File: config.mk
export PLATFORM = ihp-sg13g2
export DESIGN_NAME = otter_mem_port_arbiter_flat
export DESIGN_NICKNAME = d
export VERILOG_FILES = /design/src/rtl/otter_mem_port_arbiter_if.sv /design/src/rtl/otter_mem_port_arbiter.sv /design/src/flat_wrapper.sv
export SDC_FILE = /design/constraint.sdc
export NUM_CORES = 1
export LEC_CHECK = 0
export ABC_CLOCK_PERIOD_IN_PS = 1200
export BUFFER_PORTS_ARGS = -buffer_cell sg13g2_buf_1
export CAP_MARGIN = 15
export CORE_MARGIN = 35
export CORE_UTILIZATION = 30
export DETAILED_ROUTE_END_ITERATION = 12
export MAX_ROUTING_LAYER = Metal4
export SETUP_SLACK_MARGIN = 0.05
export SYNTH_ARGS = -nofsm -noshare
export SYNTH_HDL_FRONTEND = slang
export SYNTH_SLANG_ARGS = --single-unit
export TNS_END_PERCENT = 50
File: constraint.sdc
create_clock -name CLK -period 1.2 [get_ports CLK]
set_input_delay 0.18 -clock CLK [delete_from_list [all_inputs] [get_ports CLK]]
set_output_delay 0.18 -clock CLK [all_outputs]
set_load 0.05 [all_outputs]
File: src/rtl/otter_mem_port_arbiter_if.sv
// Bundle of the two requester ports, the OTTER memory data port (port 2) and BUSY.
// The slave modport is the arbiter's view. The master modport is the view of the requesters and the memory.
interface otter_mem_port_arbiter_if;
   logic        R0_REQ,   R1_REQ;
   logic        R0_WE,    R1_WE;
   logic [31:0] R0_ADDR,  R1_ADDR;
   logic [31:0] R0_WDATA, R1_WDATA;
   logic [1:0]  R0_SIZE,  R1_SIZE;
   logic        R0_SIGN,  R1_SIGN;
   logic        R0_GNT,   R1_GNT;
   logic        R0_DONE,  R1_DONE;
   logic [31:0] R0_RDATA, R1_RDATA;
   logic [31:0] MEM_ADDR2;
   logic [31:0] MEM_DIN2;
   logic        MEM_WRITE2;
   logic        MEM_READ2;
   logic [1:0]  MEM_SIZE;
   logic        MEM_SIGN;
   logic [31:0] MEM_DOUT2;
   logic        BUSY;

   modport slave (
      input  R0_REQ, R0_WE, R0_ADDR, R0_WDATA, R0_SIZE, R0_SIGN,
      input  R1_REQ, R1_WE, R1_ADDR, R1_WDATA, R1_SIZE, R1_SIGN,
      output R0_GNT, R0_DONE, R0_RDATA, R1_GNT, R1_DONE, R1_RDATA,
      output MEM_ADDR2, MEM_DIN2, MEM_WRITE2, MEM_READ2, MEM_SIZE, MEM_SIGN,
      input  MEM_DOUT2,
      output BUSY
   );

   modport master (
      output R0_REQ, R0_WE, R0_ADDR, R0_WDATA, R0_SIZE, R0_SIGN,
      output R1_REQ, R1_WE, R1_ADDR, R1_WDATA, R1_SIZE, R1_SIGN,
      input  R0_GNT, R0_DONE, R0_RDATA, R1_GNT, R1_DONE, R1_RDATA,
      input  MEM_ADDR2, MEM_DIN2, MEM_WRITE2, MEM_READ2, MEM_SIZE, MEM_SIGN,
      output MEM_DOUT2,
      input  BUSY
   );
endinterface

File: src/rtl/otter_mem_port_arbiter.sv
// Arbitrates between two requesters for the single OTTER memory data port and serialises their accesses.
// Reads wait a fixed RD_LATENCY, and the read data is returned to the requester that owns the access.
module otter_mem_port_arbiter #(
   parameter int RD_LATENCY = 1,   // legal range 1-4
   parameter int FIXED_PRIO = 0    // 0 = round-robin, 1 = requester 0 wins ties
) (
   input  logic                    CLK,
   input  logic                    RST_N,
   otter_mem_port_arbiter_if.slave bus
);

   typedef enum logic [1:0] {IDLE, ISSUE, WAIT, RESP} state_e;

   state_e      state_q, state_d;
   logic        we_q, we_d;
   logic [31:0] addr_q, addr_d;
   logic [31:0] wdata_q, wdata_d;
   logic [1:0]  size_q, size_d;
   logic        sign_q, sign_d;
   logic        idx_q, idx_d;
   logic        last_q, last_d;
   logic [2:0]  cnt_q, cnt_d;
   logic [31:0] rdata0_q, rdata0_d;
   logic [31:0] rdata1_q, rdata1_d;

   logic win;
   logic gnt0, gnt1, done0, done1, mem_write, mem_read;

   // NOTE: every signal written here is given a default first. Without the defaults, synthesis infers latches.
   always_comb begin
      state_d   = state_q;
      we_d      = we_q;
      addr_d    = addr_q;
      wdata_d   = wdata_q;
      size_d    = size_q;
      sign_d    = sign_q;
      idx_d     = idx_q;
      last_d    = last_q;
      cnt_d     = cnt_q;
      rdata0_d  = rdata0_q;
      rdata1_d  = rdata1_q;
      win       = 1'b0;
      gnt0      = 1'b0;
      gnt1      = 1'b0;
      done0     = 1'b0;
      done1     = 1'b0;
      mem_write = 1'b0;
      mem_read  = 1'b0;

      unique case (state_q)
         IDLE: begin
            if (bus.R0_REQ || bus.R1_REQ) begin
               // On a tie, round-robin grants the requester that did not win last time.
               if (bus.R0_REQ && bus.R1_REQ) win = (FIXED_PRIO != 0) ? 1'b0 : ~last_q;
               else                          win = bus.R1_REQ;
               gnt0    = ~win;
               gnt1    = win;
               we_d    = win ? bus.R1_WE    : bus.R0_WE;
               addr_d  = win ? bus.R1_ADDR  : bus.R0_ADDR;
               wdata_d = win ? bus.R1_WDATA : bus.R0_WDATA;
               size_d  = win ? bus.R1_SIZE  : bus.R0_SIZE;
               sign_d  = win ? bus.R1_SIGN  : bus.R0_SIGN;
               idx_d   = win;
               last_d  = win;
               state_d = ISSUE;
            end
         end
         ISSUE: begin
            mem_write = we_q;
            mem_read  = ~we_q;
            if (we_q) begin
               // A write commits at this edge, so it completes without a response phase.
               done0   = ~idx_q;
               done1   = idx_q;
               state_d = IDLE;
            end else begin
               cnt_d   = 3'(RD_LATENCY);
               state_d = WAIT;
            end
         end
         WAIT: begin
            if (cnt_q == 3'd1) begin
               if (idx_q) rdata1_d = bus.MEM_DOUT2;
               else       rdata0_d = bus.MEM_DOUT2;
               state_d = RESP;
            end else begin
               cnt_d = cnt_q - 3'd1;
            end
         end
         RESP: begin
            done0   = ~idx_q;
            done1   = idx_q;
            state_d = IDLE;
         end
         default: state_d = IDLE;
      endcase
   end

   // NOTE: sequential state uses non-blocking assignments only, so every flop samples its pre-edge value.
   always_ff @(posedge CLK or negedge RST_N) begin
      if (!RST_N) begin
         state_q  <= IDLE;
         we_q     <= 1'b0;
         addr_q   <= '0;
         wdata_q  <= '0;
         size_q   <= '0;
         sign_q   <= 1'b0;
         idx_q    <= 1'b0;
         last_q   <= 1'b1;
         cnt_q    <= '0;
         rdata0_q <= '0;
         rdata1_q <= '0;
      end else begin
         state_q  <= state_d;
         we_q     <= we_d;
         addr_q   <= addr_d;
         wdata_q  <= wdata_d;
         size_q   <= size_d;
         sign_q   <= sign_d;
         idx_q    <= idx_d;
         last_q   <= last_d;
         cnt_q    <= cnt_d;
         rdata0_q <= rdata0_d;
         rdata1_q <= rdata1_d;
      end
   end

   assign bus.R0_GNT     = gnt0;
   assign bus.R1_GNT     = gnt1;
   assign bus.R0_DONE    = done0;
   assign bus.R1_DONE    = done1;
   assign bus.R0_RDATA   = rdata0_q;
   assign bus.R1_RDATA   = rdata1_q;
   assign bus.MEM_ADDR2  = addr_q;
   assign bus.MEM_DIN2   = wdata_q;
   assign bus.MEM_SIZE   = size_q;
   assign bus.MEM_SIGN   = sign_q;
   assign bus.MEM_WRITE2 = mem_write;
   assign bus.MEM_READ2  = mem_read;
   assign bus.BUSY       = (state_q != IDLE);

endmodule

File: src/flat_wrapper.sv
// flat-port wrapper written by rule: the top's interface ports become plain ports
module otter_mem_port_arbiter_flat 
#(
   parameter int RD_LATENCY = 1,                     
   parameter int FIXED_PRIO = 0                                                 
)
  (CLK, RST_N, bus_R0_REQ, bus_R0_WE, bus_R0_ADDR, bus_R0_WDATA, bus_R0_SIZE, bus_R0_SIGN, bus_R1_REQ, bus_R1_WE, bus_R1_ADDR, bus_R1_WDATA, bus_R1_SIZE, bus_R1_SIGN, bus_R0_GNT, bus_R0_DONE, bus_R0_RDATA, bus_R1_GNT, bus_R1_DONE, bus_R1_RDATA, bus_MEM_ADDR2, bus_MEM_DIN2, bus_MEM_WRITE2, bus_MEM_READ2, bus_MEM_SIZE, bus_MEM_SIGN, bus_MEM_DOUT2, bus_BUSY);
  otter_mem_port_arbiter_if bus_i ();
  input  logic CLK;
  input  logic RST_N;
  input wire logic [$bits(bus_i.R0_REQ)-1:0] bus_R0_REQ;
  input wire logic [$bits(bus_i.R0_WE)-1:0] bus_R0_WE;
  input wire logic [$bits(bus_i.R0_ADDR)-1:0] bus_R0_ADDR;
  input wire logic [$bits(bus_i.R0_WDATA)-1:0] bus_R0_WDATA;
  input wire logic [$bits(bus_i.R0_SIZE)-1:0] bus_R0_SIZE;
  input wire logic [$bits(bus_i.R0_SIGN)-1:0] bus_R0_SIGN;
  input wire logic [$bits(bus_i.R1_REQ)-1:0] bus_R1_REQ;
  input wire logic [$bits(bus_i.R1_WE)-1:0] bus_R1_WE;
  input wire logic [$bits(bus_i.R1_ADDR)-1:0] bus_R1_ADDR;
  input wire logic [$bits(bus_i.R1_WDATA)-1:0] bus_R1_WDATA;
  input wire logic [$bits(bus_i.R1_SIZE)-1:0] bus_R1_SIZE;
  input wire logic [$bits(bus_i.R1_SIGN)-1:0] bus_R1_SIGN;
  output wire logic [$bits(bus_i.R0_GNT)-1:0] bus_R0_GNT;
  output wire logic [$bits(bus_i.R0_DONE)-1:0] bus_R0_DONE;
  output wire logic [$bits(bus_i.R0_RDATA)-1:0] bus_R0_RDATA;
  output wire logic [$bits(bus_i.R1_GNT)-1:0] bus_R1_GNT;
  output wire logic [$bits(bus_i.R1_DONE)-1:0] bus_R1_DONE;
  output wire logic [$bits(bus_i.R1_RDATA)-1:0] bus_R1_RDATA;
  output wire logic [$bits(bus_i.MEM_ADDR2)-1:0] bus_MEM_ADDR2;
  output wire logic [$bits(bus_i.MEM_DIN2)-1:0] bus_MEM_DIN2;
  output wire logic [$bits(bus_i.MEM_WRITE2)-1:0] bus_MEM_WRITE2;
  output wire logic [$bits(bus_i.MEM_READ2)-1:0] bus_MEM_READ2;
  output wire logic [$bits(bus_i.MEM_SIZE)-1:0] bus_MEM_SIZE;
  output wire logic [$bits(bus_i.MEM_SIGN)-1:0] bus_MEM_SIGN;
  input wire logic [$bits(bus_i.MEM_DOUT2)-1:0] bus_MEM_DOUT2;
  output wire logic [$bits(bus_i.BUSY)-1:0] bus_BUSY;
  assign bus_i.R0_REQ = bus_R0_REQ;
  assign bus_i.R0_WE = bus_R0_WE;
  assign bus_i.R0_ADDR = bus_R0_ADDR;
  assign bus_i.R0_WDATA = bus_R0_WDATA;
  assign bus_i.R0_SIZE = bus_R0_SIZE;
  assign bus_i.R0_SIGN = bus_R0_SIGN;
  assign bus_i.R1_REQ = bus_R1_REQ;
  assign bus_i.R1_WE = bus_R1_WE;
  assign bus_i.R1_ADDR = bus_R1_ADDR;
  assign bus_i.R1_WDATA = bus_R1_WDATA;
  assign bus_i.R1_SIZE = bus_R1_SIZE;
  assign bus_i.R1_SIGN = bus_R1_SIGN;
  assign bus_R0_GNT = bus_i.R0_GNT;
  assign bus_R0_DONE = bus_i.R0_DONE;
  assign bus_R0_RDATA = bus_i.R0_RDATA;
  assign bus_R1_GNT = bus_i.R1_GNT;
  assign bus_R1_DONE = bus_i.R1_DONE;
  assign bus_R1_RDATA = bus_i.R1_RDATA;
  assign bus_MEM_ADDR2 = bus_i.MEM_ADDR2;
  assign bus_MEM_DIN2 = bus_i.MEM_DIN2;
  assign bus_MEM_WRITE2 = bus_i.MEM_WRITE2;
  assign bus_MEM_READ2 = bus_i.MEM_READ2;
  assign bus_MEM_SIZE = bus_i.MEM_SIZE;
  assign bus_MEM_SIGN = bus_i.MEM_SIGN;
  assign bus_i.MEM_DOUT2 = bus_MEM_DOUT2;
  assign bus_BUSY = bus_i.BUSY;
  otter_mem_port_arbiter #(.RD_LATENCY(RD_LATENCY), .FIXED_PRIO(FIXED_PRIO)) u_core (.CLK(CLK), .RST_N(RST_N), .bus(bus_i));
endmodule
File: ihp-sg13g2_excerpts/config.mk
# Excerpt of ihp-sg13g2/config.mk
# A value set with ?= is a default, which the design's own settings replace.
export DONT_USE_CELLS += \
sg13g2_lgcp_1 \
sg13g2_sighold \
sg13g2_slgcp_1 \
sg13g2_dfrbp_2
export CORE_MARGIN ?= 17.5
export PLACE_DENSITY ?= 0.65
export MIN_ROUTING_LAYER    ?= Metal2
export MAX_ROUTING_LAYER    ?= Metal5
File: ihp-sg13g2_excerpts/tech.lef
# Excerpt of ihp-sg13g2/lef/sg13g2_tech.lef
LAYER Metal2
  TYPE ROUTING ;
  DIRECTION VERTICAL ;
  PITCH 0.48 ;
  WIDTH 0.20 ;
END Metal2
LAYER Metal3
  TYPE ROUTING ;
  DIRECTION HORIZONTAL ;
  PITCH 0.42 ;
  WIDTH 0.20 ;
END Metal3
LAYER Metal4
  TYPE ROUTING ;
  DIRECTION VERTICAL ;
  PITCH 0.48 ;
  WIDTH 0.20 ;
END Metal4
LAYER Metal5
  TYPE ROUTING ;
  DIRECTION HORIZONTAL ;
  PITCH 0.42 ;
  WIDTH 0.20 ;
END Metal5
# Excerpt of ihp-sg13g2/lef/sg13g2_stdcell.lef
SITE CoreSite
  CLASS CORE ;
  SIZE 0.48 BY 3.78 ;
END CoreSite
File: ihp-sg13g2_excerpts/setRC.tcl
# Excerpt of ihp-sg13g2/setRC.tcl
# Resistance in kohm and capacitance in pF, per um of wire. Final timing uses extracted values instead.
set_layer_rc -layer Metal2 -resistance 2.53519E-03 -capacitance 1.69121E-04
set_layer_rc -layer Metal3 -resistance 1.54329E-03 -capacitance 1.82832E-04
set_layer_rc -layer Metal4 -resistance 6.31424E-04 -capacitance 1.66454E-04
set_layer_rc -layer Metal5 -resistance 6.84051E-04 -capacitance 8.57431E-05
set_wire_rc -signal -resistance 2.07259E-03 -capacitance 1.73072E-04
set_wire_rc -clock -resistance 2.48603E-03 -capacitance 1.44812E-04
File: ihp-sg13g2_excerpts/cells.lib
/* Parts of the Liberty data used for synthesis and timing (excerpt, values as in the source). It
   holds, for a selection of cell families, the type with the most instances after synthesis of the
   first run. It also covers part of the worst setup path after synthesis of the first run. Some of
   that path's arcs have their delay table, with only the index points near the path's slews and
   loads. The other tables are samples, cut to their first index points. Other cells, attributes and
   tables are omitted. */
/* ihp-sg13g2/lib/sg13g2_stdcell_typ_1p20V_25C.lib */
library (sg13g2_stdcell_typ_1p20V_25C) {
  delay_model : table_lookup;
  capacitive_load_unit (1,pf);
  leakage_power_unit : "1pW";
  time_unit : "1ns";
  voltage_unit : "1V";
  input_threshold_pct_fall : 50;
  input_threshold_pct_rise : 50;
  nom_temperature : 25;
  nom_voltage : 1.2;
  output_threshold_pct_fall : 50;
  output_threshold_pct_rise : 50;
  slew_lower_threshold_pct_fall : 20;
  slew_lower_threshold_pct_rise : 20;
  slew_upper_threshold_pct_fall : 80;
  slew_upper_threshold_pct_rise : 80;
  operating_conditions (sg13g2_stdcell_typ_1p20V_25C) {
    process : 1;
    temperature : 25;
    voltage : 1.2;
  }
  power_lut_template (POWER_7x7ds1) {
    variable_1 : input_transition_time;
    variable_2 : total_output_net_capacitance;
  }
  lu_table_template (TIMING_DELAY_7x7ds1) {
    variable_1 : input_net_transition;
    variable_2 : total_output_net_capacitance;
  }
  power_lut_template (passive_POWER_7x1ds1) {
    variable_1 : input_transition_time;
  }
  cell (sg13g2_buf_1) {
    area : 7.2576;
    cell_leakage_power : 110.317;
    pin (X) {
      direction : "output";
      function : "A";
      max_capacitance : 0.3;
    }
    pin (A) {
      direction : "input";
      capacitance : 0.00226339;
      rise_capacitance : 0.00229273;
      fall_capacitance : 0.00223405;
    }
  }
  cell (sg13g2_buf_2) {
    area : 9.072;
    pin (X) {
      direction : "output";
      function : "A";
      max_capacitance : 0.6;
      timing () {
        related_pin : "A";
        timing_sense : positive_unate;
        timing_type : combinational;
        cell_fall (TIMING_DELAY_7x7ds1) {
          index_1 ("0.0186, 0.0966, 0.174");
          index_2 ("0.078, 0.1296, 0.216");
          values ( \
            "0.157706, 0.215185, 0.311077", \
            "0.195372, 0.252816, 0.348678", \
            "0.221283, 0.278717, 0.374545" \
          );
        }
      }
    }
    pin (A) {
      direction : "input";
      capacitance : 0.00261926;
      rise_capacitance : 0.002663;
      fall_capacitance : 0.00257552;
    }
  }
  cell (sg13g2_buf_8) {
    area : 23.5872;
    pin (X) {
      direction : "output";
      function : "A";
      max_capacitance : 2.4;
      timing () {
        related_pin : "A";
        timing_sense : positive_unate;
        timing_type : combinational;
        cell_fall (TIMING_DELAY_7x7ds1) {
          index_1 ("0.0186, 0.0966");
          index_2 ("0.001, 0.1872");
          values ( \
            "0.0630408, 0.128584", \
            "0.100198, 0.166951" \
          );
        }
      }
    }
    pin (A) {
      direction : "input";
      capacitance : 0.00856578;
      rise_capacitance : 0.00870885;
      fall_capacitance : 0.00842272;
    }
  }
  cell (sg13g2_dfrbpq_1) {
    area : 48.9888;
    cell_leakage_power : 510.516;
    pin (Q) {
      direction : "output";
      function : "IQ";
      max_capacitance : 0.3;
      timing () {
        related_pin : "CLK";
        timing_sense : non_unate;
        timing_type : rising_edge;
        cell_fall (TIMING_DELAY_7x7ds1) {
          index_1 ("0.0186, 0.0966");
          index_2 ("0.001, 0.0234, 0.039");
          values ( \
            "0.154285, 0.209118, 0.243731", \
            "0.191894, 0.246853, 0.281603" \
          );
        }
      }
    }
    pin (CLK) {
      direction : "input";
      capacitance : 0.00276968;
      rise_capacitance : 0.00296935;
      fall_capacitance : 0.00253673;
      internal_power () {
        rise_power (passive_POWER_7x1ds1) {
          index_1 ("0.0186, 0.0966");
          values ( \
            "0.0110468, 0.0106605" \
          );
        }
      }
    }
    pin (D) {
      direction : "input";
      capacitance : 0.00141962;
      rise_capacitance : 0.00140953;
      fall_capacitance : 0.00142972;
    }
    pin (RESET_B) {
      direction : "input";
      capacitance : 0.00508666;
      rise_capacitance : 0.00509659;
      fall_capacitance : 0.00507838;
    }
    ff (IQ,IQN) {
      clear : "RESET_B'";
      clocked_on : "CLK";
      next_state : "D";
    }
  }
  cell (sg13g2_inv_2) {
    area : 7.2576;
    pin (Y) {
      direction : "output";
      function : "!(A)";
      max_capacitance : 0.6;
      timing () {
        related_pin : "A";
        timing_sense : negative_unate;
        timing_type : combinational;
        cell_fall (TIMING_DELAY_7x7ds1) {
          index_1 ("0.0186, 0.0966, 0.174");
          index_2 ("0.001, 0.0468");
          values ( \
            "0.0173028, 0.0716669", \
            "0.0342181, 0.117249", \
            "0.0429622, 0.15119" \
          );
        }
      }
    }
    pin (A) {
      direction : "input";
      capacitance : 0.00567488;
      rise_capacitance : 0.0057764;
      fall_capacitance : 0.00557335;
    }
  }
  cell (sg13g2_mux2_1) {
    area : 18.144;
    cell_leakage_power : 246.339;
    pin (X) {
      direction : "output";
      function : "(!S*A0)+(S*A1)";
      max_capacitance : 0.3;
    }
    pin (A0) {
      direction : "input";
      capacitance : 0.00278055;
      rise_capacitance : 0.00282301;
      fall_capacitance : 0.00273808;
    }
    pin (A1) {
      direction : "input";
      capacitance : 0.00288461;
      rise_capacitance : 0.0029269;
      fall_capacitance : 0.00284232;
    }
    pin (S) {
      direction : "input";
      capacitance : 0.00505031;
      rise_capacitance : 0.00509659;
      fall_capacitance : 0.00500403;
    }
  }
  cell (sg13g2_nand4_1) {
    area : 10.8864;
    cell_leakage_power : 91.5718;
    pin (Y) {
      direction : "output";
      function : "!(A*B*C*D)";
      max_capacitance : 0.3;
      internal_power () {
        related_pin : "D";
        rise_power (POWER_7x7ds1) {
          index_1 ("0.0186, 0.0966, 0.174");
          index_2 ("0.001, 0.0234");
          values ( \
            "0.00263713, 0.00259477", \
            "0.00240867, 0.00250077", \
            "0.00243424, 0.00243788" \
          );
        }
      }
    }
    pin (A) {
      direction : "input";
      capacitance : 0.00287103;
      rise_capacitance : 0.00290247;
      fall_capacitance : 0.00283958;
    }
    pin (B) {
      direction : "input";
      capacitance : 0.00301034;
      rise_capacitance : 0.00310698;
      fall_capacitance : 0.00291369;
    }
    pin (C) {
      direction : "input";
      capacitance : 0.00302907;
      rise_capacitance : 0.00313842;
      fall_capacitance : 0.00291972;
    }
    pin (D) {
      direction : "input";
      capacitance : 0.00299934;
      rise_capacitance : 0.00312127;
      fall_capacitance : 0.00287742;
    }
  }
  cell (sg13g2_nor2_1) {
    area : 7.2576;
    pin (Y) {
      direction : "output";
      function : "!(A+B)";
      max_capacitance : 0.3;
      timing () {
        related_pin : "A";
        timing_sense : negative_unate;
        timing_type : combinational;
        cell_rise (TIMING_DELAY_7x7ds1) {
          index_1 ("0.0966, 0.174, 0.3294");
          index_2 ("0.039, 0.0648, 0.108");
          values ( \
            "0.294121, 0.442904, 0.691418", \
            "0.322426, 0.471306, 0.720053", \
            "0.376611, 0.528871, 0.778382" \
          );
        }
      }
    }
    pin (A) {
      direction : "input";
      capacitance : 0.00304068;
      rise_capacitance : 0.00301218;
      fall_capacitance : 0.00306918;
    }
    pin (B) {
      direction : "input";
      capacitance : 0.00291906;
      rise_capacitance : 0.00299277;
      fall_capacitance : 0.00284534;
    }
  }
  cell (sg13g2_o21ai_1) {
    area : 9.072;
    cell_leakage_power : 126.64;
    pin (Y) {
      direction : "output";
      function : "!((A1+A2)*B1)";
      max_capacitance : 0.3;
    }
    pin (A1) {
      direction : "input";
      capacitance : 0.00337155;
      rise_capacitance : 0.00346418;
      fall_capacitance : 0.00327892;
    }
    pin (A2) {
      direction : "input";
      capacitance : 0.0033406;
      rise_capacitance : 0.00352754;
      fall_capacitance : 0.00315366;
    }
    pin (B1) {
      direction : "input";
      capacitance : 0.00320963;
      rise_capacitance : 0.00329962;
      fall_capacitance : 0.00311964;
    }
  }
}
Cells and area after synthesis of the first run, for the excerpt's cell types.
Instances and area: dfrbpq_1 (count 139, area 6809.4 um^2); nand4_1 (count 137, area 1491.4 um^2); o21ai_1 (count 74, area 671.3 um^2); mux2_1 (count 65, area 1179.4 um^2); buf_1 (count 28, area 203.2 um^2); buf_2 (count 20, area 181.4 um^2); buf_8 (count 18, area 424.6 um^2); nor2_1 (count 8, area 58.1 um^2); inv_2 (count 1, area 7.3 um^2); types not in the excerpt (15) (count 101, area 972.5 um^2); all cells (count 591, area 11998.6 um^2).

Worst setup path after synthesis of the first run, arc by arc. No wires, ideal clock.

Path kind: register to output. Clock arrival at the launching flip-flop: 0.0000 ns.

Arcs: dfrbpq_1 (arc CLK -> Q, transitions rise -> fall, input slew 0.0000 ns, fanout 2, output load 0.0111 pF, cell delay 0.1699 ns); buf_8 (arc A -> X, transitions fall -> fall, input slew 0.0433 ns, fanout 10, output load 0.0320 pF, cell delay 0.0858 ns); nor2_2 (arc A -> Y, transitions fall -> rise, input slew 0.0283 ns, fanout 3, output load 0.0232 pF, cell delay 0.1094 ns); inv_2 (arc A -> Y, transitions rise -> fall, input slew 0.1128 ns, fanout 2, output load 0.0110 pF, cell delay 0.0553 ns); buf_2 (arc A -> X, transitions fall -> fall, input slew 0.0386 ns, fanout 10, output load 0.0793 pF, cell delay 0.1688 ns); nor2_1 (arc A -> Y, transitions fall -> rise, input slew 0.1300 ns, fanout 1, output load 0.0500 pF, cell delay 0.3698 ns).

Arrival time: 0.9590 ns. Data required time: 1.0200 ns. Path slack: 0.0610 ns.

==> impl_results.md, run 1 <==
* Max-fanout violation count at 1
* Final wirelength at 41,400 µm
* Global-route wire length before repair at between 50,000 and 60,000 µm
* Clock latency reported for the late side of the worst-skew pair at about 0.37 ns
* Fraction of layout instances using a drive strength above 1 at around an eighth
* Number of fill cells at about 2,300
* Total number of tap cells at 0
* # IOs at just over 300
* Sequential cell area fraction in the yosys report at a little under three fifths
* Area of all placed cells without fillers at approximately 0.018 mm²
* Starting density of the core at 30.6%
* Largest net degree at the start of global routing at 17
* Crit path max-delay cell type: sg13g2_dfrbpq_2
* Cell at the root of the clock tree: sg13g2_buf_8
* Vias per cell at slightly above 6
* Number of violations reported at the end of detailed-routing iteration 0 at 511
* Kind of cell adding the most delay to the critical path: buffers and inverters
* CTS tree: done
* Commonest non-fill, non-tap cells in the layout: sg13g2_buf_1, sg13g2_nand4_1, sg13g2_dfrbpq_1, sg13g2_o21ai_1, sg13g2_nand3_1
* Clock Path Buffers at 3
* Final antenna-violating net count at 0
* Shortest period the worst path allows at between 1 and 1.5 ns
* Run status: complete, but fails checks
* Level count of the clock H-tree at 5
* Overall power at between 20 and 30 mW
* Failing checks: max-fanout violations, negative setup slack
* Worst setup path category: reg -> out
* Overflow left after global routing at 0
* Hold Crit Class: in -> reg
* Clock buffer count from CTS at between 40 and 50
* Final Hold Violating Endpoints at 0
* Endpoint arrival time on the critical path at ~1.1 ns
* Antenna violations before repair at 0
* Portion of the clock cycle consumed by the worst path in the final layout at 103%
* Power Density at 1480 mW/mm²
* Number of nets in the final layout at 1,271
* Most frequent standard cell in the layout excluding fill and tap cells: sg13g2_buf_1
* Max Cap Viol at 0
* Final setup slack of the worst path at -0.0328 ns
* Routed wire per std cell at about 37 µm
* Die extent in y at approximately 270 µm
* Leakage Power at about 1500 nW
* Post-Route Skew at ~0.013 ns
* Drt drc at 0
* Vias in the first global route at 7,238
* Final hold slack at around 0.011 ns
* Area of the core region at 0.0392 mm²
* Category of the worst setup path capture point: output port
* Synthesis warning total at 1
* Worst path cell trace: nor2_2 -> buf_8 -> inv_8 -> buf_16 -> nor2_2 -> buf_8
* Clk slew on worst S/H paths at 0.03 ns
* Metal2 layer wirelength in the final routing at ~19,000 µm
* Global placement routability congestion at between 0.7 and 0.8
* Area growth, synth to finish at 48.2%
* Unrepaired setup endpoints after global routing: yes
* HPWL after DPL at 33,600 µm
* Final-report setup violation count at 2
* Critical path launch point type: register
* GRT Total Usage at between 10% and 20%
* Routed vias at 6,710
* Routed length on Metal4 at ~1000 µm
* Slowest Stage Delay on Critical Path at 0.19 ns
* Number of I/O port buffers at 309
* Post-synthesis sequential element count at 139
* Post-placement cell area at approximately 0.015 mm²
* Total inserted antenna cells at 0
* Upper clock frequency limit at 811 MHz
* Total count of max-transition violations in the final report at 0
* Required time at the worst-slack endpoint at 1.02 ns
* Synth Net Count at 763
* Largest fanout on the critical path at 3
* Number of library cell types mapped by synthesis at 24
* CTS sink count at approximately 140
* Die area at roughly 0.073 mm²
* Final design utilization at 45.3%
* Worst-margin pin slew at about 0.29 ns
* Final TNS setup at -0.0611 ns
* Bufs and invs on worst path at 4
* Metal3 WL post-DR at about 22,000 µm
* Total area of multi-input combinational cells at about 0.0043 mm²
* Cell area after synthesis at roughly 0.012 mm²
* Number of iterations in the first detailed-routing pass at 4
* Relative slew slack at about nine tenths
* Die width at ~270 µm
* Number of standard-cell rows in the floorplan at 52
* Synth Area per Inst at roughly 20 µm²
* Post-Syn Instances at 591
* Sequential standard cell area at approximately 0.0068 mm²
* Worst supply voltage drop on vdd at 19.8 mV
-- registers in the layout, summed over array words and instances (netlist names), 2 cells and up --
signal                flops
u_core.bus.R1_RDATA      32
u_core.cnt_q              3
u_core.bus.MEM_ADDR2     32
u_core.state_q            2
u_core.bus.R0_RDATA      32
u_core.bus.MEM_SIZE       2
u_core.bus.MEM_DIN2      32
-- stage by stage --
step	worst slack (ns)	instances
global placement	0.0507	983
detailed placement	0.0277	983
global route	-0.107	1108
finish	-0.0328	1108
floorplan	0.0610	591
CTS	-0.0739	1106
-- final timing paths --
path / from / to / slack (ns) / depth (start not counted)
min in group asynchronous: RST_N / u_core.bus.R1_RDATA[1] / 0.15 / 1
worst min-delay path: bus_R0_ADDR[16] / u_core.bus.MEM_ADDR2[16] / 0.01 / 3
worst max register to register: u_core.state_q[1] / u_core.bus.R1_RDATA[25] / 0.02 / 6
max in group asynchronous: RST_N / u_core.bus.R0_RDATA[21] / 0.60 / 3
worst max-delay path: u_core.state_q[1] / bus_R0_GNT / -0.03 / 6
worst min register to register: u_core.bus.R1_RDATA[0] / u_core.bus.R1_RDATA[0] / 0.31 / 1
-- power by group --
group	internal, mW	switching, mW
Sequential	9.37	0.777
Clock	3.97	1.72
Combinational	3.54	6.99
Total	16.9	9.48
-- worst min-delay path, cell delays in order --
cell            delay, ns
sg13g2_buf_1         0.06
sg13g2_nand4_1       0.04
sg13g2_nand3_1       0.05
-- cell type report --
cell class,instances,share of cell area (%)
inverters,2,0.133
clock buffers,49,8.46
multi-input cells,376,24.0
repair buffers,531,28.7
clock inverters,11,0.337
flip-flops and latches,139,38.3
-- synth_stat cells --
| master | n | share of area (%) |
|---|---|---|
| sg13g2_dfrbpq_1 | 139 | 57 |
| sg13g2_nand4_1 | 137 | 12 |
| sg13g2_o21ai_1 | 74 | 5.6 |
| sg13g2_nand3_1 | 69 | 5.2 |
| sg13g2_mux2_1 | 65 | 9.8 |
| sg13g2_buf_1 | 28 | 1.7 |
| sg13g2_buf_2 | 20 | 1.5 |
| sg13g2_buf_8 | 18 | 3.5 |
| sg13g2_buf_4 | 8 | 0.97 |
| sg13g2_nor2_1 | 8 | 0.48 |
| sg13g2_nand2b_1 | 5 | 0.38 |
| sg13g2_nand2_1 | 3 | 0.18 |
| sg13g2_a21oi_1 | 2 | 0.15 |
| sg13g2_and3_1 | 2 | 0.21 |
| sg13g2_nor2_2 | 2 | 0.18 |
| sg13g2_nor2b_1 | 2 | 0.15 |
| sg13g2_nor3_1 | 2 | 0.15 |
| sg13g2_a22oi_1 | 1 | 0.090 |
| sg13g2_and2_1 | 1 | 0.076 |
| sg13g2_and4_1 | 1 | 0.12 |
| sg13g2_inv_1 | 1 | 0.045 |
| sg13g2_inv_2 | 1 | 0.060 |
| sg13g2_nor2b_2 | 1 | 0.11 |
| sg13g2_or2_1 | 1 | 0.076 |
-- timing repair --
item | CTS | global route
pin swaps | 6 | 14
resized for setup | 38 | 20
setup buffers | 6 | 3
endpoints found under the setup margin | 12 | 114
hold buffers | 57 | 0
endpoints found under the hold margin | 76 | 0
-- kinds of logic (layout without fill, tap and decap cells) --
kind of cell,count (synthesis),count (layout),synth area share (%)
AND/OR/NAND/NOR,234,234,19.8
flip-flops,139,139,56.8
AO/OA/AOI/OAI,77,77,5.84
buffers and inverters,76,593,7.82
multiplexers,65,65,9.83
-- routing by layer --
layer	vias up	part of all wire [%]	global-route usage [%]
Metal1	3386	-	-
Metal2	3158	45	15.3
Metal3	166	53	13.6
Metal4	0	2.5	0.256
Metal5	-	0	-
(Power assumes the default switching activity.)
==> run 2, diff against run 1 <==
==> constraint.sdc (replaced) <==
create_clock -name CLK -period 1.2 [get_ports CLK]
set_input_delay 0.24 -clock CLK [delete_from_list [all_inputs] [get_ports CLK]]
set_output_delay 0.24 -clock CLK [all_outputs]
set_load 0.05 [all_outputs]
==> run 2 against run 1 <==
Net effect:
- the run still ends with max-fanout violations, negative setup slack unresolved
- via count decreased by 2.5%
- power about the same
- largest power group unchanged
- critical endpoint is now bus_R1_GNT
- critical path depth decreased by 2
==> impl_results.md, run 2 (synthesized netlist as in run 1, its figures left out) <==
* Run status: complete, but fails checks (unchanged)
* Failing checks: max-fanout violations, negative setup slack (unchanged)
* Launch instance of the worst register-to-register path: u_core.state_q[1] (unchanged)
* Global-route wire length before repair at 56,800 µm (was 58,600 µm)
* Total count of max-transition violations in the final report at 0 (unchanged)
* Final setup slack of the worst path at -0.113 ns (was -0.0328 ns)
* # IOs at 310 (unchanged)
* Vias per cell at 6.17 (was 6.06)
* Global placement routability congestion at 0.779 (was 0.782)
* Power Density at 1550 mW/mm² (was 1480 mW/mm²)
* Overflow left after global routing at 0 (unchanged)
* Routed length on Metal4 at 696 µm (was 1040 µm)
* Worst path cell trace: nor2_2 -> buf_8 -> and3_2 -> buf_8 (was nor2_2 -> buf_8 -> inv_8 -> buf_16 -> nor2_2 -> buf_8)
* Final wirelength at 40,100 µm (was 41,400 µm)
* Commonest non-fill, non-tap cells in the layout: sg13g2_buf_1, sg13g2_nand4_1, sg13g2_dfrbpq_1, sg13g2_o21ai_1, sg13g2_nand3_1 (unchanged)
* Slowest Stage Delay on Critical Path at 0.18 ns (was 0.19 ns)
* Shortest period the worst path allows at 1.31 ns (was 1.23 ns)
* Clock buffer count from CTS at 49 (unchanged)
* Cell Int Power at 16.9 mW (about the same)
* Metal2 layer wirelength in the final routing at 17,700 µm (was 18,600 µm)
* Number of nets in the final layout at 1,224 (was 1,271)
* Area growth, synth to finish at 41.8% (was 48.2%)
* Number of fill cells at 2,352 (was 2,262)
* Leakage Power at 1520 nW (was 1490 nW)
* Die width at 270 µm (unchanged)
* Part of the power in registers at 38.4% (was 38.5%)
* Number of standard-cell rows in the floorplan at 52 (unchanged)
* Area of the core region at 0.0392 mm² (unchanged)
* Unrepaired setup endpoints after global routing: yes (unchanged)
* Hold buffer count at CTS at 0 (was 57)
* Endpoint arrival time on the critical path at 1.07 ns (was 1.05 ns)
* Category of the worst setup path capture point: output port (unchanged)
* Post-Route Skew at 0.0105 ns (was 0.0132 ns)
* Cell at the root of the clock tree: sg13g2_buf_8 (unchanged)
* Final antenna-violating net count at 0 (unchanged)
* Metal3 WL post-DR at 21,600 µm (was 21,800 µm)
* Portion of total power attributed to the clock network at 21.7% (was 21.6%)
* Hold Crit Class: in -> reg (unchanged)
* Area of all placed cells without fillers at 0.0170 mm² (was 0.0178 mm²)
* Hold Path Stages at 3 (unchanged)
* Die area at 0.0729 mm² (unchanged)
* Vias in the first global route at 7,041 (was 7,238)
* Final Hold Violating Endpoints at 0 (unchanged)
* Clock Path Buffers at 3 (unchanged)
* Worst slack at placement at -0.103 ns (was 0.0277 ns)
* Hold worst-path end: u_core.bus.MEM_ADDR2[5] (was u_core.bus.MEM_ADDR2[16])
* Total number of tap cells at 0 (unchanged)
* Switching power of the nets at 9.45 mW (was 9.48 mW)
* Number of I/O port buffers at 309 (unchanged)
* Largest net degree at the start of global routing at 17 (unchanged)
* Setup slack on the worst flop-to-flop path at -0.06 ns (was 0.02 ns)
* Relative slew slack at 88.6% (was 88.5%)
* Most frequent standard cell in the layout excluding fill and tap cells: sg13g2_buf_1 (unchanged)
* Worst-margin pin slew at 0.285 ns (was 0.288 ns)
* Fraction of layout instances using a drive strength above 1 at 14.3% (was 13.0%)
* Endpoint of the most critical register-to-register path: u_core.bus.MEM_DIN2[22] (was u_core.bus.R1_RDATA[25])
* Clk slew on worst S/H paths at 0.02 ns (was 0.03 ns)
* Total inserted antenna cells at 0 (unchanged)
* HPWL after DPL at 33,300 µm (was 33,600 µm)
* Upper clock frequency limit at 761 MHz (was 811 MHz)
* Drt drc at 0 (unchanged)
* Clock latency reported for the late side of the worst-skew pair at 0.37 ns (about the same)
* Switching part of the total at 35.9% (was 36.0%)
* Portion of the clock cycle consumed by the worst path in the final layout at 109% (was 103%)
* Required time at the worst-slack endpoint at 0.96 ns (was 1.02 ns)
* Max Cap Viol at 0 (unchanged)
* Number of iterations in the first detailed-routing pass at 5 (was 4)
* Max-fanout violation count at 1 (unchanged)
* Final TNS setup at -0.699 ns (was -0.0611 ns)
* Largest fanout on the critical path at 4 (was 3)
* Number of violations reported at the end of detailed-routing iteration 0 at 346 (was 511)
* CTS sink count at 139 (unchanged)
* Final-report setup violation count at 11 (was 2)
* GRT Total Usage at 9.72% (was 10.0%)
* Routed wire per std cell at 37.8 µm (was 37.4 µm)
* Overall power at 26.3 mW (was 26.4 mW)
* Post-placement cell area at 0.0149 mm² (about the same)
* Crit path max-delay cell type: sg13g2_dfrbpq_2 (unchanged)
* Most common cell on crit path: sg13g2_buf_8
* R2R depth at 9 (was 6)
* Antenna violations before repair at 0 (unchanged)
* Die extent in y at 270 µm (unchanged)
* Level count of the clock H-tree at 5 (unchanged)
* Worst supply voltage drop on vdd at 23.5 mV (was 19.8 mV)
* Worst setup path category: reg -> out (unchanged)
* CTS tree: done (unchanged)
* Combinational power share at 39.9% (about the same)
* Critical path launch point type: register (unchanged)
* Beginning of the worst hold path: bus_R0_ADDR[5] (was bus_R0_ADDR[16])
* Routed vias at 6,544 (was 6,710)
* Starting density of the core at 30.6% (unchanged)
## run 2: repair_timing
item | 4_1_cts | 5_1_grt
setup endpoints to repair | 14 | 68
resized for setup | 31 | 40
pin swaps | 2 | 9
setup buffers | 9 | 10
## run 2: worst max path at each step
stage / slack, ns / endpoint / startpoint / depth (start not counted)
3_5_place_dp: -0.10 / u_core.bus.MEM_DIN2[22] / u_core.state_q[1] / 8
4_1_cts: -0.13 / bus_R1_GNT / u_core.state_q[0] / 4
2_1_floorplan: 0.14 / bus_R0_GNT / u_core.state_q[1] / 5
6_report: -0.11 / bus_R1_GNT / u_core.state_q[1] / 4
3_3_place_gp: 0.08 / u_core.bus.MEM_ADDR2[10] / u_core.state_q[1] / 6
5_1_grt: -0.17 / bus_R1_GNT / u_core.state_q[1] / 4
## run 2: layout make-up
class                   count  area, µm²  area share (%)
clock inverters            11       59.9           0.352
multi-input cells         376       4270            25.1
inverters                   2       16.3          0.0960
repair buffers            484       4350            25.5
clock buffers              49       1500            8.84
flip-flops and latches    139       6810            40.0
## run 2: metal layers
layer	vias up	GRT usage (%)	share of wire, %
Metal2	3113	14.7	44
Metal3	147	13.5	54
Metal1	3284	-	-
Metal4	0	0.0348	1.7
Metal5	-	-	0
## run 2: critical path, delay by kind of cell (launching register included)
family	cells	cell delay, ns
AND/OR/NAND/NOR	2	0.32
flip-flops	1	0.18
buffers and inverters	2	0.22
## run 2: through the flow
| step | hold WS (ns) | utilization, % | cells |
|---|---|---|---|
| 2_1_floorplan | 0.278 | - | 591 |
| 3_3_place_gp | 0.306 | 38.0 | 981 |
| 3_5_place_dp | 0.308 | 38.0 | 983 |
| 4_1_cts | 0.0316 | 42.6 | 1052 |
| 5_1_grt | 0.0315 | 43.3 | 1061 |
| 6_report | 0.0562 | 43.3 | 1061 |
## run 2: power by group through the flow
stage	sequential, mW	clock, mW	combinational (mW)
2_1_floorplan	13.4	0	3.62
3_3_place_gp	10.1	0	9.73
3_5_place_dp	10.2	0	9.77
4_1_cts	10.1	5.80	10.2
5_1_grt	10.3	6.02	11.2
6_report	10.1	5.73	10.5
